[src/rtl/fifo_serializer_pkg.sv]
// rtl/fifo_serializer_pkg.sv - shared types and constants for the FIFO word serializer
package fifo_serializer_pkg;

   typedef enum logic {ST_IDLE, ST_SHIFT} ser_state_t;

   localparam int WORD_CNT_W = 16;

endpackage

[src/rtl/fifo_serializer.sv]
// rtl/fifo_serializer.sv - pops FIFO words and emits them as OUT_W-wide valid/ready beats
// Optional completed-word counter port word_cnt_o under FIFO_SERIALIZER_WORD_CNT_EN.
module fifo_serializer
   import fifo_serializer_pkg::*;
#(
   parameter int IN_W      = 8,
   parameter int OUT_W     = 2,
   parameter int MSB_FIRST = 0
) (
   input  logic             clk_i,
   input  logic             rst_ni,
   input  logic             fifo_empty_i,
   input  logic [IN_W-1:0]  fifo_data_i,
   output logic             fifo_rd_en_o,
   output logic             valid_o,
   input  logic             ready_i,
   output logic [OUT_W-1:0] data_o,
   output logic             last_o,
   output logic             busy_o
`ifdef FIFO_SERIALIZER_WORD_CNT_EN
   ,
   output logic [WORD_CNT_W-1:0] word_cnt_o
`endif
);

   localparam int N_BEATS = IN_W / OUT_W;
   localparam int CNT_W   = (N_BEATS > 1) ? $clog2(N_BEATS) : 1;

   if (IN_W % OUT_W != 0) begin : g_bad_width
      $error("fifo_serializer: IN_W must be a multiple of OUT_W");
   end

   ser_state_t        state_q;
   ser_state_t        state_d;
   logic [IN_W-1:0]   shift_q;
   logic [CNT_W-1:0]  beat_cnt;
   logic              rd_en;
   logic              valid;
   logic              hs;
   logic              last_beat;
   logic [OUT_W-1:0]  beat;
   logic [IN_W-1:0]   shift_next;

   assign valid     = (state_q == ST_SHIFT);
   assign hs        = valid && ready_i;
   assign last_beat = (beat_cnt == CNT_W'(N_BEATS - 1));

   // The output end is the LSB for LSB-first order and the MSB otherwise.
   if (MSB_FIRST != 0) begin : g_msb
      assign beat       = shift_q[IN_W-1 -: OUT_W];
      assign shift_next = shift_q << OUT_W;
   end else begin : g_lsb
      assign beat       = shift_q[OUT_W-1:0];
      assign shift_next = shift_q >> OUT_W;
   end

   always_comb begin
      state_d = state_q;
      rd_en   = 1'b0;
      unique case (state_q)
         ST_IDLE: begin
            rd_en = ~fifo_empty_i;
            if (!fifo_empty_i) begin
               state_d = ST_SHIFT;
            end
         end
         ST_SHIFT: begin
            // Reloading on the final handshake keeps words back-to-back.
            if (hs && last_beat) begin
               rd_en = ~fifo_empty_i;
               if (fifo_empty_i) begin
                  state_d = ST_IDLE;
               end
            end
         end
         default: state_d = ST_IDLE;
      endcase
   end

   always_ff @(posedge clk_i or negedge rst_ni) begin
      if (!rst_ni) begin
         state_q  <= ST_IDLE;
         shift_q  <= '0;
         beat_cnt <= '0;
      end else begin
         state_q <= state_d;
         if (rd_en) begin
            shift_q  <= fifo_data_i;
            beat_cnt <= '0;
         end else if (hs && !last_beat) begin
            shift_q  <= shift_next;
            beat_cnt <= beat_cnt + CNT_W'(1);
         end
      end
   end

   assign fifo_rd_en_o = rd_en;
   assign valid_o      = valid;
   assign busy_o       = valid;
   assign data_o       = valid ? beat : '0;
   assign last_o       = valid && last_beat;

`ifdef FIFO_SERIALIZER_WORD_CNT_EN
   logic [WORD_CNT_W-1:0] word_cnt_q;

   always_ff @(posedge clk_i or negedge rst_ni) begin
      if (!rst_ni) begin
         word_cnt_q <= '0;
      end else if (hs && last_beat) begin
         word_cnt_q <= word_cnt_q + WORD_CNT_W'(1);
      end
   end

   assign word_cnt_o = word_cnt_q;
`endif

endmodule

[config.mk]
export PLATFORM = asap7
export DESIGN_NAME = fifo_serializer
export DESIGN_NICKNAME = d
export VERILOG_FILES = /design/src/rtl/fifo_serializer_pkg.sv /design/src/rtl/fifo_serializer.sv
export SDC_FILE = /design/constraint.sdc
export NUM_CORES = 1
export LEC_CHECK = 0
export BUFFER_PORTS_ARGS = -buffer_cell BUFx2_ASAP7_75t_R
export CORE_MARGIN = 1.2
export CORE_UTILIZATION = 45
export CORNER = WC
export DETAILED_ROUTE_END_ITERATION = 12
export PLACE_DENSITY = 0.7
export SLEW_MARGIN = 10
export SYNTH_ARGS = -nofsm -noshare
export SYNTH_HDL_FRONTEND = slang
export SYNTH_SLANG_ARGS = --single-unit
[constraint.sdc]
# times in ps, capacitances in fF
create_clock -name clk_i -period 785 [get_ports clk_i]
set_clock_uncertainty 15 [all_clocks]
set_input_delay 78.5 -clock clk_i [delete_from_list [all_inputs] [get_ports clk_i]]
set_output_delay 78.5 -clock clk_i [all_outputs]
set_load 2 [all_outputs]
==> results of run 1 <==
repair_timing:
action                                 in CTS  in global routing
setup buffers                               0                  0
endpoints found under the hold margin       0                  1
gates resized for setup                     0                  0
hold buffers                                0                  1
synth_stat cells, types with 2 or more instances:
library cell / count
DFFASRHQNx1: 11
AO21x1: 9
INVx1: 7
AND3x1: 6
AND4x1: 6
AOI21x1: 6
BUFx6f: 3
AO22x1: 2
BUFx2: 2
NAND2x1: 2
NOR2x1: 2
OA21x2: 2
layout make-up:
class | instances | area, µm²
clock buffer | 4 | 0.292
fill | 114 | 7.63
inverter | 8 | 0.365
multi-input combinational | 43 | 4.42
sequential | 11 | 4.17
tap | 32 | 0.933
tie | 11 | 0.481
timing repair buffer | 18 | 1.31
cell usage in the layout (no fill, tap or decap):
cell         netlist  routed
INVx1              7       7
AND3x1             6       6
AND2x2             1       1
OR2x4              1       1
INVx2              1       1
AND4x1             6       6
TIEHIx1            1      11
NAND2x1            2       2
OA21x2             2       2
NOR2x1             2       2
AOI21x1            6       6
OR3x1              1       1
AO32x1             1       1
DFFASRHQNx1       11      11
OA211x2            1       1
BUFx2              2      22
NOR2x2             1       1
AO21x1             9       9
XNOR2x2            1       1
NAND2x2            1       1
AO22x1             2       2
report_power, final:
group | total [mW] | internal (mW) | switching [mW] | leakage [nW]
Combinational | 0.0366 | 0.0191 | 0.0175 | 67.1
Clock | 0.00836 | 0.00401 | 0.00435 | 3.77
Sequential | 0.0287 | 0.0228 | 0.00584 | 27.7
flip-flops by register name (all words and copies together), names as in the netlist:
signal / count
shift_q: 8
beat_cnt: 2
busy_o: 1
stage by stage:
stage / setup slack [ps] / instance area (µm²) / utilization, % / power [mW]
6_report: 293 / 12.0 / 61.1 / 0.0737
5_1_grt: 271 / 12.0 / 61.1 / 0.0769
4_1_cts: 291 / 11.9 / 60.7 / 0.0741
3_5_place_dp: 363 / 11.6 / 59.2 / 0.0659
3_3_place_gp: 367 / 11.6 / 59.2 / 0.0657
2_1_floorplan: 426 / 10.0 / - / 0.0620
kinds of logic (layout without fill, tap and decap cells):
logic type | Yosys count | in the layout
AOI/OAI and AO/OA | 21 | 21
DFF | 11 | 11
buffers and inverters | 13 | 30
xor gates and xnor gates | 1 | 1
other | 1 | 11
and+or+nand+nor | 21 | 21
how the worst min path moves through the flow:
| stage | start | endpoint | cells after the start |
|---|---|---|---|
| 6_report | fifo_empty_i | busy_o | 2 |
| 5_1_grt | fifo_empty_i | busy_o | 2 |
| 4_1_cts | rst_ni | busy_o | 1 |
| 3_5_place_dp | rst_ni | shift_q[2] | 1 |
| 3_3_place_gp | rst_ni | shift_q[2] | 1 |
| 2_1_floorplan | rst_ni | beat_cnt[0] | 0 |
worst reg2reg max path, delay by kind of cell, from the launching register on:
family / cells / stage delay [ps]
and+or+nand+nor: 1 / 33
DFF: 1 / 123
AOI/OAI and AO/OA: 3 / 174
layer usage:
metal / up-vias / wire length (µm) / GRT usage [%]
M1: 277 / - / -
M2: 368 / 64 / 9.32
M7: - / 0 / 0
M5: 0 / 13 / 2.67
M4: 11 / 18 / 2.27
M3: 42 / 76 / 7.78
M6: 0 / 0 / 0
==> flow_summary.ini, run 1 <==
[yosys]
synthFlopType = DFFASRHQNx1
synthSimpleGateAreaFrac_pct = 21.6
yosys-top-cells-area = DFFASRHQNx1 (44%), AO21x1 (8.2%), AOI21x1 (7.3%)
synth_compound_area_share_pct = 22.8
ys_types = 22
synth_top_area_share_pct = 43.5
synth_comb_area_leader = compound AO/OA/AOI/OAI gates
synth_fa_ha_area_share_pct = 0
yosys.area.top_type = DFFASRHQNx1
syn_area_per_cell_um2 = 0.141
yosys_warnings = 1
ys_ff_latch = 11
syn_area_um2 = 9.58
ys_async_sr_fraction_pct = 100
synth_seq_area_share_pct = 43.5
synthCells = 68
synth-xor-area-share_pct = 1.67

[critical_path]
cpPeakStageDelay_ps = 123
crit_type = reg2out
slowest_stage = DFFASRHQNx1
path_buf_inv = 2
r2r-start = beat_cnt[0]
crit_end = fifo_rd_en_o
rrSetupSlack_ps = 413
r2r-end = shift_q[6]
path_cells = NOR2x2 > AO21x1 > NAND2x2 > INVx1 > BUFx2
worstPathMaxFanout = 10
r2r_cells = 4
cp.arrival_ps = 399
startpoint = beat_cnt[0]
crit_path_end_kind = output port
startpoint_type = flip-flop
cp_num_cells = 5
path_delay_family = flip-flops
crit_required_ps = 692

[sta]
fin_setup_tns_ps = 0
tightest_slew_ps = 119
slew_viol_final = 0
layout_min_cycle_time_ps = 492
fmax_mhz = 2030
setup_viol = 0
whs_ps = 18.0
fin_crit_sh_pct = 62.7
hold_viol = 0
grt_setup_unrepaired = no
maxSlewHeadroom_pct = 62.9

[grt]
grt_pass1_wl_um = 275
grt_max_degree = 12
gr-usage-all-layers_pct = 4.43
overflow = 0
grt_pass1_vias = 637

[detailed_routing]
first_pass_iters = 2
first_iter_violations = 9
routed_wl_um = 172
vias = 698
routedWlPerCell_um = 1.35
drc_errors = 0
viasPerCell = 5.50
ant_nets = 0

[final_layout]
diodes = 0
drive_gt1_share_pct = 32.6
syn_to_final_growth_pct = 25.0
fin_cells = 127
nNetsFinal = 108

[floorplan]
num_rows = 16
die_x_um = 7.01
start_util_pct = 48.9
ios = 18
die_h_um = 7.01
core_um2 = 19.6
dieArea_um2 = 49.2

[clock_network]
tritoncts = done
clockBufferDepth = 2
cts.htree.levels = 1
numCtsBuffers = 3
numClockSinks = 11
clock_latency_ps = 59
path_clk_slew_ps = 32
cts_root_buf = BUFx2

[power]
cellPowerDensity_nw_per_um2 = 6160
p_leak_nw = 98.6
peakVddDrop_mv = 1.82

[placed_design]
gp_congestion = 0.477
hpwlAfterDp_um = 135
numPortBuffers = 17
dp_cells = 122

[outcome]
status = complete, no violations

[run]
cap_violations = 0

[min_path]
hold_path.class = in2reg
(Power assumes the default switching activity.)
==> run 2, diff against run 1 <==
--- a/config.mk
+++ b/config.mk
@@ -5,12 +5,13 @@
 export SDC_FILE = /design/constraint.sdc
 export NUM_CORES = 1
 export LEC_CHECK = 0
+export ABC_AREA = 1
 export BUFFER_PORTS_ARGS = -buffer_cell BUFx2_ASAP7_75t_R
 export CORE_MARGIN = 1.2
 export CORE_UTILIZATION = 45
 export CORNER = WC
 export DETAILED_ROUTE_END_ITERATION = 12
-export PLACE_DENSITY = 0.7
+export PLACE_DENSITY = 0.72
 export SLEW_MARGIN = 10
 export SYNTH_ARGS = -nofsm -noshare
 export SYNTH_HDL_FRONTEND = slang
==> constraint.sdc (replaced) <==
# times in ps, capacitances in fF
create_clock -name clk_i -period 415 [get_ports clk_i]
set_clock_uncertainty 15 [all_clocks]
set_input_delay 41.5 -clock clk_i [delete_from_list [all_inputs] [get_ports clk_i]]
set_output_delay 41.5 -clock clk_i [all_outputs]
set_load 2 [all_outputs]
==> flow_summary.ini, run 2 <==
[outcome]
status = complete, no violations

[floorplan]
start_util_pct = 48.6
die_x_um = 7.31
die_h_um = 7.31
ios = 18
num_rows = 17
dieArea_um2 = 53.4
core_um2 = 22.3

[critical_path]
cpPeakStageDelay_ps = 109
worstPathMaxFanout = 6
startpoint_type = flip-flop
crit_type = reg2out
cp.arrival_ps = 334
crit_path_end_kind = output port
slowest_stage = DFFASRHQNx1
path_cells = NOR2x2 > AOI21x1 > NOR2x2 > BUFx2
crit_required_ps = 359
crit_path_frequent_cell = NOR2x2

[power]
peakVddDrop_mv = 3.61
cellPowerDensity_nw_per_um2 = 9910
p_total_mw = 0.141
p_leak_nw = 127

[yosys]
ys_types = 18
synthCells = 86
yosys.area.top_type = DFFASRHQNx1
ys_async_sr_fraction_pct = 100
ys_ff_latch = 11
syn_area_per_cell_um2 = 0.126
yosys_warnings = 1
synth_comb_area_leader = simple AND/OR/NAND/NOR gates
synth_seq_area_share_pct = 38.4
synthSimpleGateAreaFrac_pct = 39.5
synth_top_area_share_pct = 38.4
synth_fa_ha_area_share_pct = 0
syn_area_um2 = 10.8
synthFlopType = DFFASRHQNx1
synth-xor-area-share_pct = 0
synth.most_common_cell = NAND2x1
yosys-top-cells-count = NAND2x1 (20), INVx1 (17), DFFASRHQNx1 (11)
synth_compound_area_share_pct = 8.60
yosys-top-cells-area = DFFASRHQNx1 (38%), NAND2x1 (16%), INVx1 (6.9%)

[detailed_routing]
first_pass_iters = 2
first_iter_violations = 9
m4_wirelength_um = 17
routed_wl_um = 182
wl_m3_um = 87
drc_errors = 0
m2Wirelength_um = 64
routedWlPerCell_um = 1.16
vias = 763
ant_nets = 0
viasPerCell = 4.86

[sta]
setup_viol = 0
tightest_slew_ps = 86.4
fin_crit_sh_pct = 94.2
hold_viol = 0
layout_min_cycle_time_ps = 391
slew_viol_final = 0
maxSlewHeadroom_pct = 73.0
fin_setup_tns_ps = 0
whs_ps = 9.34
fmax_mhz = 2560
grt_setup_unrepaired = no

[placed_design]
numPortBuffers = 17
gp_congestion = 0.465
hpwlAfterDp_um = 145

[final_layout]
top_register = shift_q
final_common_cell = BUFx2
drive_gt1_share_pct = 31.7
largest_reg_flops = 8
utilization_pct = 63.9
layout_common_cells = BUFx2 (29), NAND2x1 (20), INVx1 (17), DFFASRHQNx1 (11), TIEHIx1 (11)
seqCellArea_um2 = 4.17
diodes = 0
nNetsFinal = 136
multi_input_area_um2 = 5.22
fill_cells = 118
syn_to_final_growth_pct = 31.3

[grt]
grt_max_degree = 12
grt_pass1_vias = 766
gr-usage-all-layers_pct = 4.77
overflow = 0
grt_pass1_wl_um = 312

[clock_network]
clockBufferDepth = 2
cts.htree.levels = 1
tritoncts = done
clock_latency_ps = 59
numClockSinks = 11
path_clk_slew_ps = 33
cts_root_buf = BUFx2
post_cts_resized = 0
numCtsBuffers = 3

[min_path]
hold_path.class = in2reg

[run]
cap_violations = 0
-- run 2: cell count changes after synthesis, moves of 5 or more --
cell,delta
OAI21x1,+5
INVx1,+10
NAND2x1,+18
AND4x1,-6
AO21x1,-9
-- run 2: cell type report --
type	instances	area share [%]
Clock buffer	4	2.05
Inverter	20	6.86
Multi-Input combinational cell	50	36.6
Sequential cell	11	29.3
Tap cell	34	6.96
Tie cell	11	3.38
Timing Repair Buffer	27	14.8
-- run 2: kinds of logic (layout without fill, tap and decap cells) --
| kind of cell | count (synthesis) | after routing |
|---|---|---|
| and+or+nand+nor | 42 | 42 |
| other | 1 | 11 |
| DFF | 11 | 11 |
| AOI/OAI and AO/OA | 8 | 8 |
| buffers and inverters | 24 | 51 |
-- run 2: critical path, delay by kind of cell, from the launching register on --
| kind | cells | cell delay [ps] |
|---|---|---|
| flip-flops | 1 | 109 |
| AND/OR/NAND/NOR | 2 | 79 |
| AO/OA/AOI/OAI | 1 | 39 |
| buffers and inverters | 1 | 46 |
-- run 2: what timing repair did --
item | in CTS | in global routing
hold buffers | 4 | 0
pin swaps | 1 | 1
setup buffers | 2 | 1
hold endpoints to repair | 13 | 0
setup endpoints to repair | 1 | 2
cloned | 0 | 0
-- run 2: final timing paths --
path | cells past startpoint | startpoint | to | slack (ps)
worst max-delay path | 4 | beat_cnt[1] | fifo_rd_en_o | 24
worst min-delay path | 2 | fifo_empty_i | busy_o | 9
worst max register to register | 7 | beat_cnt[1] | shift_q[2] | 40
worst min register to register | 1 | shift_q[6] | shift_q[6] | 67
max in group asynchronous | 3 | rst_ni | shift_q[5] | 348
min in group asynchronous | 3 | rst_ni | beat_cnt[1] | 10
-- run 2: power breakdown --
part | internal [mW] | switching, mW
combinational | 0.0331 | 0.0458
clock | 0.00759 | 0.00820
sequential | 0.0390 | 0.00740
total | 0.0797 | 0.0614
-- run 2: metal layers --
metal  vias to the layer above  share of wire, %  global-route usage (%)
M7                           -                 0                       0
M1                         314                 -                       -
M6                           0                 0                       0
M3                          34                48                    9.39
M4                          15               9.3                    1.95
M2                         400                35                    9.14
M5                           0               6.6                    3.00
-- run 2: metrics by stage --
stage | instances | cell area (µm²) | setup WS (ps)
after floorplan | 96 | 11.3 | 35.8
after global placement | 146 | 13.3 | 27.3
after detailed placement | 146 | 13.3 | 22.6
after CTS | 156 | 14.1 | 14.0
after global routing | 157 | 14.2 | 11.4
final | 157 | 14.2 | 24.3
==> run 3, diff against run 2 <==
--- a/config.mk
+++ b/config.mk
@@ -11,6 +11,7 @@
 export CORE_UTILIZATION = 45
 export CORNER = WC
 export DETAILED_ROUTE_END_ITERATION = 12
+export HOLD_SLACK_MARGIN = 15.0
 export PLACE_DENSITY = 0.72
 export SLEW_MARGIN = 10
 export SYNTH_ARGS = -nofsm -noshare
==> flow_summary.ini, run 3 (synthesized netlist as in run 2, its figures left out) <==
[sta]
hold_viol = 0
slew_viol_final = 0
fmax_mhz = 2560
tightest_slew_ps = 86.6
grt_setup_unrepaired = no
fin_crit_sh_pct = 94.1
setup_slack_ps = 24.4
maxSlewHeadroom_pct = 73.0
layout_min_cycle_time_ps = 391
fin_setup_tns_ps = 0
setup_viol = 0

[placed_design]
gp_congestion = 0.465
numPortBuffers = 17
dp_cells = 146
pre_cts_slack_ps = 22.6
hpwlAfterDp_um = 145

[floorplan]
die_h_um = 7.31
core_um2 = 22.3
die_x_um = 7.31
num_rows = 17
dieArea_um2 = 53.4
ios = 18
start_util_pct = 48.6

[min_path]
hold_path.class = in2reg

[detailed_routing]
drc_errors = 0
first_iter_violations = 8
viasPerCell = 4.86
ant_nets = 0
first_pass_iters = 2
routedWlPerCell_um = 1.16
routed_wl_um = 184
vias = 773

[power]
p_leak_nw = 129
cellPowerDensity_nw_per_um2 = 9820
peakVddDrop_mv = 3.61

[final_layout]
top_register = shift_q
largest_reg_flops = 8
layout_common_cells = BUFx2 (31), NAND2x1 (20), INVx1 (17), DFFASRHQNx1 (11), TIEHIx1 (11)
diodes = 0
fin_cells = 159
final_common_cell = BUFx2
nNetsFinal = 138
syn_to_final_growth_pct = 32.7
drive_gt1_share_pct = 32.8
utilization_pct = 64.5
fill_cells = 117

[grt]
gr-usage-all-layers_pct = 4.85
grt_pass1_wl_um = 320
grt_max_degree = 12
grt_pass1_vias = 775
grt.busiest_layer = M3
use_m3_pct = 9.64
m2_usage_pct = 9.50
overflow = 0
grt_use_m4_pct = 1.87

[clock_network]
tritoncts = done
cts.htree.levels = 1
post_cts_resized = 0
clock_latency_ps = 59
numCtsBuffers = 3
numClockSinks = 11
clockBufferDepth = 2
cts_root_buf = BUFx2
path_clk_slew_ps = 33

[critical_path]
crit_path_end_kind = output port
cp.arrival_ps = 334
worstPathMaxFanout = 6
crit_required_ps = 359
crit_type = reg2out
startpoint_type = flip-flop

[outcome]
status = complete, no violations

[run]
cap_violations = 0
-- run 3: layer usage --
metal  up-vias  wire, µm  part of all wire [%]
M4          15        16                   8.7
M2         406        65                    35
M6           0         0                     0
M1         318         -                     -
M3          34        91                    49
M7           -         0                     0
M5           0        11                   6.0
-- run 3: through the flow --
step           hold slack [ps]  cell area (µm²)  total power, mW
2_1_floorplan            -1.75             11.3            0.108
3_3_place_gp              37.1             13.3            0.119
3_5_place_dp              37.8             13.3            0.119
4_1_cts                   18.2             14.2            0.140
5_1_grt                   19.8             14.4            0.149
6_report                  19.0             14.4            0.141
-- run 3: worst max-delay path, cell delays in order (launching register included) --
cell	delay, ps
DFFASRHQNx1	109
NOR2x2	35
AOI21x1	39
NOR2x2	44
BUFx2	46
-- run 3: power by group --
group          leakage, nW  internal [mW]  total (mW)  switching, mW
Combinational          100         0.0333      0.0791         0.0457
Clock                 3.77        0.00759      0.0158        0.00820
Sequential            25.5         0.0390      0.0465        0.00744
-- run 3: area by class of cell --
| cell class | instances | area (µm²) | area share [%] |
|---|---|---|---|
| sequential | 11 | 4.17 | 29.0 |
| inverter | 20 | 0.977 | 6.79 |
| clock buffer | 4 | 0.292 | 2.03 |
| multi-input combinational | 50 | 5.22 | 36.3 |
| tap | 34 | 0.991 | 6.89 |
| tie | 11 | 0.481 | 3.34 |
| timing repair buffer | 29 | 2.26 | 15.7 |
-- run 3: final timing paths --
path / start / to / slack [ps] / depth (start not counted)
worst max-delay path: beat_cnt[1] / fifo_rd_en_o / 24 / 4
worst min-delay path: fifo_data_i[5] / shift_q[5] / 19 / 5
worst max register to register: beat_cnt[1] / shift_q[2] / 40 / 7
worst min register to register: shift_q[6] / shift_q[6] / 67 / 1
min in group asynchronous: rst_ni / beat_cnt[1] / 32 / 4
max in group asynchronous: rst_ni / shift_q[5] / 325 / 4
-- run 3: timing repair --
item	4_1_cts	5_1_grt
gates cloned	0	0
setup buffers	2	1
endpoints found under the hold margin	14	0
setup endpoints to repair	1	2
hold buffers	6	0
pin swaps	1	1
